File: config.mk
export PLATFORM = asap7
export DESIGN_NAME = seg7_scan_driver
export DESIGN_NICKNAME = d
export VERILOG_FILES = /design/src/rtl/seg7_scan_driver.sv
export SDC_FILE = /design/constraint.sdc
export NUM_CORES = 1
export LEC_CHECK = 0
export BUFFER_PORTS_ARGS = -buffer_cell BUFx4_ASAP7_75t_R
export CAP_MARGIN = 25
export CORE_MARGIN = 0.5
export CORE_UTILIZATION = 45
export CORNER = BC
export DETAILED_ROUTE_END_ITERATION = 10
export GPL_TIMING_DRIVEN = 0
export HOLD_SLACK_MARGIN = 2.0
export PLACE_DENSITY_LB_ADDON = 0.12
export RECOVER_POWER = 25
export SLEW_MARGIN = 5
export SYNTH_ARGS = -nofsm -noshare
export SYNTH_HDL_FRONTEND = slang
export SYNTH_SLANG_ARGS = --single-unit
export TNS_END_PERCENT = 30
File: constraint.sdc
# times in ps, capacitances in fF
create_clock -name clk -period 710 [get_ports clk]
set_input_delay 35.5 -clock clk [delete_from_list [all_inputs] [get_ports clk]]
set_output_delay 35.5 -clock clk [all_outputs]
set_load 5 [all_outputs]
File: src/rtl/seg7_scan_driver.sv
// rtl/seg7_scan_driver.sv - time-multiplexed multi-digit 7-segment scan driver
module seg7_scan_driver #(
  parameter int unsigned DIGITS         = 4,
  parameter int unsigned DIV            = 1000,
  parameter bit          HEX            = 1'b1,
  parameter bit          SEG_ACTIVE_LOW = 1'b0,
  parameter bit          AN_ACTIVE_LOW  = 1'b0
) (
  input  logic                  clk,
  input  logic                  rst_n,
  input  logic                  enable,
  input  logic                  load,
  input  logic [4*DIGITS-1:0]   value,
  input  logic [DIGITS-1:0]     dp_in,
  input  logic                  blank_lz,
  output logic [6:0]            seg,
  output logic                  dp,
  output logic [DIGITS-1:0]     an,
  output logic                  frame_done
);

  localparam int unsigned CW = (DIV > 1) ? $clog2(DIV) : 1;
  localparam int unsigned IW = (DIGITS > 1) ? $clog2(DIGITS) : 1;
  localparam logic [CW-1:0] CNT_MAX = CW'(DIV - 1);
  localparam logic [IW-1:0] IDX_MAX = IW'(DIGITS - 1);

  logic [CW-1:0]          cnt_q, cnt_d;
  logic [IW-1:0]          idx_q, idx_d;
  logic [4*DIGITS-1:0]    pend_val_q, pend_val_d;
  logic [DIGITS-1:0]      pend_dp_q, pend_dp_d;
  logic [4*DIGITS-1:0]    disp_val_q, disp_val_d;
  logic [DIGITS-1:0]      disp_dp_q, disp_dp_d;
  logic                   frame_done_q, frame_done_d;
  logic [DIGITS-1:0]      an_q, an_d;
  logic [6:0]             seg_q, seg_d;
  logic                   dp_q, dp_d;

  logic                   slot_end;
  logic [3:0]             nib;
  logic [DIGITS-1:0]      lz_vec;
  logic                   zero_run;
  logic                   active;

  // Active-high segment pattern {a..g} for one nibble
  function automatic logic [6:0] decode7(input logic [3:0] n);
    logic [6:0] s;
    case (n)
      4'h0: s = 7'b1111110;
      4'h1: s = 7'b0110000;
      4'h2: s = 7'b1101101;
      4'h3: s = 7'b1111001;
      4'h4: s = 7'b0110011;
      4'h5: s = 7'b1011011;
      4'h6: s = 7'b1011111;
      4'h7: s = 7'b1110000;
      4'h8: s = 7'b1111111;
      4'h9: s = 7'b1110011;
      4'hA: s = HEX ? 7'b1110111 : 7'b0000000;
      4'hB: s = HEX ? 7'b0011111 : 7'b0000000;
      4'hC: s = HEX ? 7'b1001110 : 7'b0000000;
      4'hD: s = HEX ? 7'b0111101 : 7'b0000000;
      4'hE: s = HEX ? 7'b1001111 : 7'b0000000;
      default: s = HEX ? 7'b1000111 : 7'b0000000;
    endcase
    return s;
  endfunction

  // Scan counters, pending/display buffers and the frame-boundary transfer
  always_comb begin
    cnt_d        = '0;
    idx_d        = '0;
    disp_val_d   = disp_val_q;
    disp_dp_d    = disp_dp_q;
    frame_done_d = 1'b0;
    pend_val_d   = load ? value : pend_val_q;
    pend_dp_d    = load ? dp_in : pend_dp_q;
    slot_end     = (cnt_q == CNT_MAX);
    if (enable) begin
      cnt_d = slot_end ? '0 : cnt_q + CW'(1);
      idx_d = idx_q;
      if (slot_end) begin
        idx_d = (idx_q == IDX_MAX) ? '0 : idx_q + IW'(1);
        if (idx_q == IDX_MAX) begin
          // Old pending contents win over a load on this same edge
          disp_val_d   = pend_val_q;
          disp_dp_d    = pend_dp_q;
          frame_done_d = 1'b1;
        end
      end
    end
  end

  // Decode of the next-state digit so the output flops line up with cnt/idx
  always_comb begin
    zero_run = 1'b1;
    lz_vec   = '0;
    for (int i = DIGITS - 1; i >= 1; i--) begin
      if (zero_run && (disp_val_d[4*i +: 4] == 4'd0)) begin
        lz_vec[i] = 1'b1;
      end else begin
        zero_run = 1'b0;
      end
    end
    nib    = disp_val_d[{idx_d, 2'b00} +: 4];
    active = (cnt_d != '0);
    an_d   = active ? (DIGITS'(1) << idx_d) : '0;
    seg_d  = (active && !(blank_lz && lz_vec[idx_d])) ? decode7(nib) : 7'b0000000;
    dp_d   = active ? disp_dp_d[idx_d] : 1'b0;
  end

  // All state and registered outputs; reset leaves every pin inactive
  always_ff @(posedge clk or negedge rst_n) begin
    if (!rst_n) begin
      cnt_q        <= '0;
      idx_q        <= '0;
      pend_val_q   <= '0;
      pend_dp_q    <= '0;
      disp_val_q   <= '0;
      disp_dp_q    <= '0;
      frame_done_q <= 1'b0;
      an_q         <= '0;
      seg_q        <= '0;
      dp_q         <= 1'b0;
    end else begin
      cnt_q        <= cnt_d;
      idx_q        <= idx_d;
      pend_val_q   <= pend_val_d;
      pend_dp_q    <= pend_dp_d;
      disp_val_q   <= disp_val_d;
      disp_dp_q    <= disp_dp_d;
      frame_done_q <= frame_done_d;
      an_q         <= an_d;
      seg_q        <= seg_d;
      dp_q         <= dp_d;
    end
  end

  assign seg        = seg_q ^ {7{SEG_ACTIVE_LOW}};
  assign dp         = dp_q ^ SEG_ACTIVE_LOW;
  assign an         = an_q ^ {DIGITS{AN_ACTIVE_LOW}};
  assign frame_done = frame_done_q;

endmodule

==> metrics.txt, run 1 <==
# TYPE chip_impl_metric gauge
chip_impl_metric{name="yosys_register_bits",unit=""} 65
chip_impl_info{name="crit_path_end_kind",value="flip-flop"} 1
chip_impl_metric{name="diodes",unit=""} 0
chip_impl_info{name="timing.critical_path.from_type",value="flip-flop"} 1
chip_impl_metric{name="leakage",unit="nW"} 30.14
chip_impl_metric{name="finalWeightedCongestion",unit=""} 0.5749
chip_impl_metric{name="p_int",unit="uW"} 160.7
chip_impl_metric{name="clk_latency",unit="ps"} 46
chip_impl_metric{name="max-clock-path-buffers",unit=""} 2
chip_impl_metric{name="vias_in_the_first_global_route",unit=""} 3041
chip_impl_metric{name="drive_above_1_share",unit="%"} 34.31
chip_impl_metric{name="seq_power_share",unit="%"} 48.1
chip_impl_metric{name="final_cycle_share",unit="%"} 45.98
chip_impl_metric{name="power.combinational.fraction",unit="%"} 13.4
chip_impl_metric{name="maxSlewHeadroom",unit="%"} 31.82
chip_impl_metric{name="ys_types",unit=""} 38
chip_impl_metric{name="numPortBuffers",unit=""} 37
chip_impl_metric{name="maxSlewViolCount",unit=""} 0
chip_impl_metric{name="synthesis.area",unit="sq um"} 50.29
chip_impl_metric{name="switching_share",unit="%"} 30.81
chip_impl_info{name="tritoncts",value="done"} 1
chip_impl_metric{name="worstPathArrival",unit="ps"} 357
chip_impl_metric{name="finalNonFillerCells",unit=""} 521
chip_impl_metric{name="grt_max_degree",unit=""} 66
chip_impl_metric{name="max-cap-violations",unit=""} 0
chip_impl_info{name="synth.top_cells.by_area",value="DFFASRHQNx1_ASAP7_75t_R (49%), AND2x2_ASAP7_75t_R (4.7%), AO21x1_ASAP7_75t_R (3.8%)"} 1
chip_impl_metric{name="final.min_clock_period",unit="ps"} 326.5
chip_impl_metric{name="place.detailed.instances",unit=""} 495
chip_impl_metric{name="cp_max_fo",unit=""} 10
chip_impl_metric{name="grtUsagem2",unit="%"} 18.97
chip_impl_metric{name="ys_warn_count",unit=""} 1
chip_impl_metric{name="worst-slew-pin-transition",unit="ps"} 218.2
chip_impl_info{name="layout_common_cells",value="DFFASRHQNx1_ASAP7_75t_R (65), TIEHIx1_ASAP7_75t_R (65), BUFx4_ASAP7_75t_R (36)"} 1
chip_impl_metric{name="global_route.usage.m3",unit="%"} 16.26
chip_impl_metric{name="initial_utilization",unit="%"} 45.35
chip_impl_metric{name="route.detailed.drc",unit=""} 0
chip_impl_metric{name="avg_wl_per_cell",unit="um"} 1.633
chip_impl_metric{name="async_reset_ff_share",unit="%"} 100.0
chip_impl_metric{name="route.detailed.vias_per_inst",unit=""} 6.202
chip_impl_metric{name="setup_violations",unit=""} 0
chip_impl_info{name="hold_class",value="primary input to flip-flop"} 1
chip_impl_info{name="worst-setup-path-type",value="flip-flop to flip-flop"} 1
chip_impl_metric{name="fp.dieH",unit="um"} 11.57
chip_impl_metric{name="worst-endpoint-required",unit="ps"} 740
chip_impl_metric{name="wire_length_of_the_first_global_routing_pass",unit="um"} 1403
chip_impl_metric{name="core-area",unit="sq um"} 110.9
chip_impl_metric{name="vdd_drop_max",unit="mV"} 1.296
chip_impl_metric{name="fmax",unit="GHz"} 3.063
chip_impl_metric{name="overflow",unit=""} 0
chip_impl_info{name="run_status",value="finished, final reports clean"} 1
chip_impl_info{name="rsz0062_at_grt",value="no"} 1
chip_impl_metric{name="global_route.usage.total",unit="%"} 8.113
chip_impl_metric{name="number_of_buffers_created_by_cts",unit=""} 9
chip_impl_metric{name="cts_hold_buf",unit=""} 0
chip_impl_info{name="synthFlopType",value="DFFASRHQNx1_ASAP7_75t_R"} 1
chip_impl_metric{name="gr-usage-m4",unit="%"} 2.531
chip_impl_metric{name="row_cnt",unit=""} 39
chip_impl_metric{name="timing.clock.skew",unit="ps"} 4.632
chip_impl_metric{name="final_wirelength",unit="um"} 851
chip_impl_metric{name="p_switching",unit="uW"} 71.58
chip_impl_metric{name="die_w",unit="um"} 11.57
chip_impl_metric{name="syn_avg_cell_area",unit="sq um"} 0.1591
chip_impl_metric{name="nets",unit=""} 463
chip_impl_metric{name="clkPwrFrac",unit="%"} 38.6
chip_impl_metric{name="ant_nets",unit=""} 0
chip_impl_metric{name="totalNegativeSetupSlack",unit="ps"} 0
chip_impl_metric{name="post-cts-setup-buffer-count",unit=""} 0
chip_impl_metric{name="synth_largest_type_area_fraction",unit="%"} 49.00
chip_impl_metric{name="drtPass1Iterations",unit=""} 2
chip_impl_metric{name="post_synthesis_to_final_layout_area_growth",unit="%"} 21.92
chip_impl_metric{name="clk_pin_slew",unit="ps"} 24
chip_impl_metric{name="powerDensity",unit="nW/um^2"} 3789
chip_impl_metric{name="io_pins",unit=""} 38
chip_impl_info{name="most_heavily_used_metal_layer_in_global_routing",value="M2"} 1
chip_impl_metric{name="routed-via-count",unit=""} 3231
chip_impl_info{name="yosys.area.top_type",value="DFFASRHQNx1_ASAP7_75t_R"} 1
chip_impl_metric{name="ctsHtreeMaxLevel",unit=""} 3
chip_impl_metric{name="die_area",unit="sq um"} 133.9
chip_impl_metric{name="post-dp-hpwl",unit="um"} 629.5
chip_impl_info{name="ctsRootBufferMaster",value="BUFx2_ASAP7_75t_R"} 1
chip_impl_metric{name="drt_iter0_markers",unit=""} 98
chip_impl_metric{name="final-hold-violation-count",unit=""} 0
chip_impl_metric{name="numClockSinks",unit=""} 65
chip_impl_metric{name="synth_cells",unit=""} 316
chip_impl_metric{name="cts_resized",unit=""} 0
chip_impl_metric{name="seq_area_frac_synth",unit="%"} 49.00
## layer usage
metal  part of all wire (%)  wire (um)  vias up
M1                        -          -     1287
M2                       41        346     1796
M3                       51        430      126
M4                      6.7         57       22
M5                      2.0         17        0
M6                        0          0        0
M7                        0          0        -
## final timing paths
kind / start / slack [ps] / end / depth (start not counted)
max in group asynchronous: rst_n / 635 / seg[5] / 1
hold / removal: dp_in[0] / 7 / pend_dp_q[0] / 2
min in group asynchronous: rst_n / 25 / pend_dp_q[2] / 1
setup / recovery: cnt_q[0] / 384 / seg[5] / 11
hold reg to reg: pend_dp_q[3] / 40 / disp_dp_q[3] / 1
setup reg to reg: cnt_q[0] / 384 / seg[5] / 11
## cell type report
| class | instances | area [sq um] |
|---|---|---|
| fillers | 582 | 49.57 |
| flip-flops and latches | 65 | 24.64 |
| multi-input cells | 206 | 22.89 |
| repair buffers | 47 | 4.476 |
| tie cells | 65 | 2.843 |
| well taps | 78 | 2.274 |
| plain buffers | 17 | 1.502 |
| clock buffers | 13 | 1.210 |
| inverters | 27 | 1.210 |
| clock inverters | 3 | 0.2624 |
## sequential cells by signal, indices dropped and copies added, names as in the netlist
name,cells
an,4
dp,1
idx_q,2
frame_done,1
pend_dp_q,4
pend_val_q,16
seg,7
cnt_q,10
disp_dp_q,4
disp_val_q,16
## cells in the mapped netlist, types with 2 or more instances
cell / count
DFFASRHQNx1_ASAP7_75t_R: 65
AND2x2_ASAP7_75t_R: 27
INVx1_ASAP7_75t_R: 25
AO21x1_ASAP7_75t_R: 22
NAND2x1_ASAP7_75t_R: 15
OA21x2_ASAP7_75t_R: 15
NOR2x1_ASAP7_75t_R: 14
AND3x1_ASAP7_75t_R: 13
AOI21x1_ASAP7_75t_R: 12
BUFx2_ASAP7_75t_R: 11
OR3x1_ASAP7_75t_R: 11
OAI21x1_ASAP7_75t_R: 10
AND4x1_ASAP7_75t_R: 8
AOI211x1_ASAP7_75t_R: 7
AO211x2_ASAP7_75t_R: 6
OA211x2_ASAP7_75t_R: 6
OR4x1_ASAP7_75t_R: 5
AO221x1_ASAP7_75t_R: 4
AOI221x1_ASAP7_75t_R: 4
NOR3x1_ASAP7_75t_R: 4
OR2x2_ASAP7_75t_R: 4
XOR2x2_ASAP7_75t_R: 4
AOI22x1_ASAP7_75t_R: 3
BUFx3_ASAP7_75t_R: 3
BUFx6f_ASAP7_75t_R: 3
AO32x1_ASAP7_75t_R: 2
INVx2_ASAP7_75t_R: 2
## worst max-delay path, cell delays in order, from the launching register on
cell	delay, ps
DFFASRHQNx1_ASAP7_75t_R	55
OR3x1_ASAP7_75t_R	24
BUFx3_ASAP7_75t_R	18
OR4x1_ASAP7_75t_R	32
BUFx6f_ASAP7_75t_R	20
NOR2x2_ASAP7_75t_R	16
BUFx6f_ASAP7_75t_R	20
AOI221x1_ASAP7_75t_R	22
AO221x2_ASAP7_75t_R	39
NAND2x1_ASAP7_75t_R	20
XNOR2x2_ASAP7_75t_R	28
AOI221x1_ASAP7_75t_R	11
## power by group through the flow
stage | Sequential (mW) | Clock (mW) | Combinational [mW]
6_report | 0.112 | 0.0896 | 0.0311
4_1_cts | 0.112 | 0.0916 | 0.0300
2_1_floorplan | 0.114 | 0 | 0.0198
3_3_place_gp | 0.115 | 0 | 0.0298
5_1_grt | 0.112 | 0.0959 | 0.0329
3_5_place_dp | 0.115 | 0 | 0.0300
## cells by family (layout without fill, tap and decap cells)
family	Yosys count	count (layout)	share of synthesized area, %
adder cells (fa/ha/maj)	1	1	0.2609
XOR/XNOR	5	5	1.595
AND/OR/NAND/NOR	104	104	19.34
flip-flops	65	65	49.00
buffers and inverters	44	107	5.393
other	1	65	0.08698
AO/OA/AOI/OAI	96	96	24.33
## per-stage QoR
stage / hold WS (ps) / util [%] / total power [mW] / worst slack [ps] / cell area [sq um]
global placement: 42.89 / 53.33 / 0.1444 / 396.0 / 59.14
CTS: 2.162 / 54.66 / 0.2332 / 388.6 / 60.61
finish: 6.807 / 55.29 / 0.2323 / 383.5 / 61.31
global route: 2.910 / 55.29 / 0.2408 / 377.0 / 61.31
detailed placement: 42.76 / 53.33 / 0.1447 / 395.4 / 59.14
floorplan: 18.60 / - / 0.1340 / 413.3 / 53.09
Power figures use the tool's default switching activity.
==> run 2: changes to the inputs <==
Clock period 710 ps to 330 ps, I/O delays scaled along.
==> run 2 against run 1 <==
Effect of this change: clock power up 120%; combinational power grew 150%; sequential share of layout area fell by 1.6 points; clock skew rose by 0.051 ps; worst hold slack better by 1.0 ps; die area stayed put; highest routed layer unchanged.
==> metrics.txt, run 2 (synthesis gave the netlist of run 1 again) <==
# TYPE chip_impl_metric gauge
chip_impl_info{name="holdCritStartpoint",value="value[15]"} 1
chip_impl_metric{name="worstPathArrival",unit="ps"} 353
chip_impl_info{name="worst-setup-path-type",value="flip-flop to flip-flop"} 1
chip_impl_metric{name="vias_in_the_first_global_route",unit=""} 3237
chip_impl_metric{name="placedInstanceArea",unit="sq um"} 59.14
chip_impl_info{name="timing.critical_path.from_type",value="flip-flop"} 1
chip_impl_metric{name="final_cycle_share",unit="%"} 97.71
chip_impl_metric{name="leakage",unit="nW"} 31.90
chip_impl_metric{name="numPortBuffers",unit=""} 37
chip_impl_metric{name="number_of_buffers_created_by_cts",unit=""} 9
chip_impl_info{name="crit_path_end_kind",value="flip-flop"} 1
chip_impl_metric{name="maxSlewHeadroom",unit="%"} 36.83
chip_impl_metric{name="holdPathStages",unit=""} 4
chip_impl_info{name="ctsRootBufferMaster",value="BUFx2_ASAP7_75t_R"} 1
chip_impl_info{name="regToRegStartpoint",value="cnt_q[2]"} 1
chip_impl_metric{name="nets",unit=""} 496
chip_impl_info{name="layout_common_cells",value="DFFASRHQNx1_ASAP7_75t_R (65), TIEHIx1_ASAP7_75t_R (65), BUFx2_ASAP7_75t_R (61)"} 1
chip_impl_metric{name="fp.dieH",unit="um"} 11.57
chip_impl_metric{name="drt_iter0_markers",unit=""} 95
chip_impl_metric{name="numClockSinks",unit=""} 65
chip_impl_metric{name="diodes",unit=""} 0
chip_impl_info{name="rsz0062_at_grt",value="no"} 1
chip_impl_metric{name="max-clock-path-buffers",unit=""} 2
chip_impl_metric{name="setup_violations",unit=""} 0
chip_impl_info{name="top_regs",value="disp_val_q x16, pend_val_q x16, cnt_q x10"} 1
chip_impl_info{name="crit_path_start",value="cnt_q[2]"} 1
chip_impl_info{name="tritoncts",value="done"} 1
chip_impl_metric{name="route.detailed.drc",unit=""} 0
chip_impl_metric{name="wire_length_of_the_first_global_routing_pass",unit="um"} 1462
chip_impl_metric{name="path_depth_of_the_worst_reg2reg_path",unit=""} 11
chip_impl_metric{name="avg_wl_per_cell",unit="um"} 1.592
chip_impl_metric{name="die_area",unit="sq um"} 133.9
chip_impl_metric{name="fmax",unit="GHz"} 3.101
chip_impl_metric{name="io_pins",unit=""} 38
chip_impl_metric{name="max-cap-violations",unit=""} 0
chip_impl_metric{name="cp_max_fo",unit=""} 10
chip_impl_metric{name="route.detailed.vias_per_inst",unit=""} 6.191
chip_impl_metric{name="drive_above_1_share",unit="%"} 38.87
chip_impl_metric{name="final_area",unit="sq um"} 63.79
chip_impl_metric{name="core-area",unit="sq um"} 110.9
chip_impl_metric{name="final_wirelength",unit="um"} 882
chip_impl_metric{name="grt_max_degree",unit=""} 61
chip_impl_metric{name="post-dp-hpwl",unit="um"} 629.5
chip_impl_metric{name="overflow",unit=""} 0
chip_impl_metric{name="vdd_drop_max",unit="mV"} 2.798
chip_impl_metric{name="post_synthesis_to_final_layout_area_growth",unit="%"} 26.85
chip_impl_metric{name="timing.clock.skew",unit="ps"} 4.683
chip_impl_metric{name="fin_worst_hold_slack",unit="ps"} 7.855
chip_impl_metric{name="finalWeightedCongestion",unit=""} 0.5749
chip_impl_metric{name="global_route.usage.total",unit="%"} 8.432
chip_impl_metric{name="clk_pin_slew",unit="ps"} 25
chip_impl_metric{name="powerDensity",unit="nW/um^2"} 8005
chip_impl_info{name="hold_class",value="primary input to flip-flop"} 1
chip_impl_metric{name="worst-slew-pin-transition",unit="ps"} 202.2
chip_impl_metric{name="row_cnt",unit=""} 39
chip_impl_metric{name="die_w",unit="um"} 11.57
chip_impl_metric{name="final.min_clock_period",unit="ps"} 322.4
chip_impl_metric{name="initial_utilization",unit="%"} 45.35
chip_impl_metric{name="totalNegativeSetupSlack",unit="ps"} 0
chip_impl_metric{name="final-hold-violation-count",unit=""} 0
chip_impl_metric{name="final.fill_count",unit=""} 582
chip_impl_metric{name="maxSlewViolCount",unit=""} 0
chip_impl_info{name="run_status",value="finished, final reports clean"} 1
chip_impl_metric{name="drtPass1Iterations",unit=""} 2
chip_impl_metric{name="ctsHtreeMaxLevel",unit=""} 3
chip_impl_metric{name="routed-via-count",unit=""} 3430
chip_impl_metric{name="ant_nets",unit=""} 0
chip_impl_metric{name="regToRegSetupSlack",unit="ps"} 8
chip_impl_metric{name="clk_latency",unit="ps"} 46
chip_impl_metric{name="worst-endpoint-required",unit="ps"} 360
==> run 2: cell types whose count changed in the layout (fill, tap and decap cells not counted), sizes merged <==
cell  before  now
BUF       77  110
==> run 2: layout make-up <==
class / instances / area (sq um) / share of cell area, %
flip-flops and latches: 65 / 24.64 / 38.63
multi-input cells: 206 / 22.89 / 35.89
repair buffers: 80 / 6.955 / 10.90
tie cells: 65 / 2.843 / 4.457
well taps: 78 / 2.274 / 3.566
plain buffers: 17 / 1.502 / 2.354
clock buffers: 13 / 1.210 / 1.897
inverters: 27 / 1.210 / 1.897
clock inverters: 3 / 0.2624 / 0.4114
==> run 2: critical path, stage by stage (launching register included) <==
cell                     delay [ps]
DFFASRHQNx1_ASAP7_75t_R          51
OR3x1_ASAP7_75t_R                24
BUFx3_ASAP7_75t_R                18
OR4x1_ASAP7_75t_R                32
BUFx6f_ASAP7_75t_R               20
NOR2x2_ASAP7_75t_R               16
BUFx6f_ASAP7_75t_R               20
AOI221x1_ASAP7_75t_R             22
AO221x2_ASAP7_75t_R              39
NAND2x1_ASAP7_75t_R              20
XNOR2x2_ASAP7_75t_R              28
AOI221x1_ASAP7_75t_R             11
==> run 2: path summary, 6_finish.rpt <==
check | endpoint
min in group asynchronous | cnt_q[1]
max reg2reg | seg[5]
max | seg[5]
min | pend_val_q[15]
min reg2reg | disp_dp_q[3]
max in group asynchronous | disp_dp_q[0]
==> run 2: where the power goes <==
part	leakage (nW)	internal (mW)	switching, mW	total, mW
combinational	23.4	0.0389	0.0386	0.0775
sequential	7.47	0.231	0.00909	0.240
clock	1.05	0.0838	0.110	0.193
==> run 2: what timing repair did <==
action	in CTS	in global routing
setup buffers	0	5
endpoints found under the setup margin	0	2
hold buffers	38	0
endpoints found under the hold margin	86	0
resized for setup	0	0
==> run 2: routing by layer <==
layer	track usage, %	up-vias	routed length, um	part of all wire, %
M2	19.49	1915	359	41
M7	0	-	0	0
M1	-	1353	-	-
M5	2.337	0	17	1.9
M6	0	0	0	0
M3	17.17	140	446	51
M4	2.501	22	58	6.6
==> run 2: per-stage QoR <==
step | power (mW) | cells | worst slack (ps) | utilization (%)
2_1_floorplan | 0.2882 | 380 | 33.26 | -
3_5_place_dp | 0.3113 | 495 | 15.36 | 53.33
4_1_cts | 0.5116 | 549 | 8.623 | 57.16
3_3_place_gp | 0.3107 | 495 | 16.04 | 53.33
5_1_grt | 0.5283 | 554 | 1.099 | 57.53
6_report | 0.5106 | 554 | 7.571 | 57.53
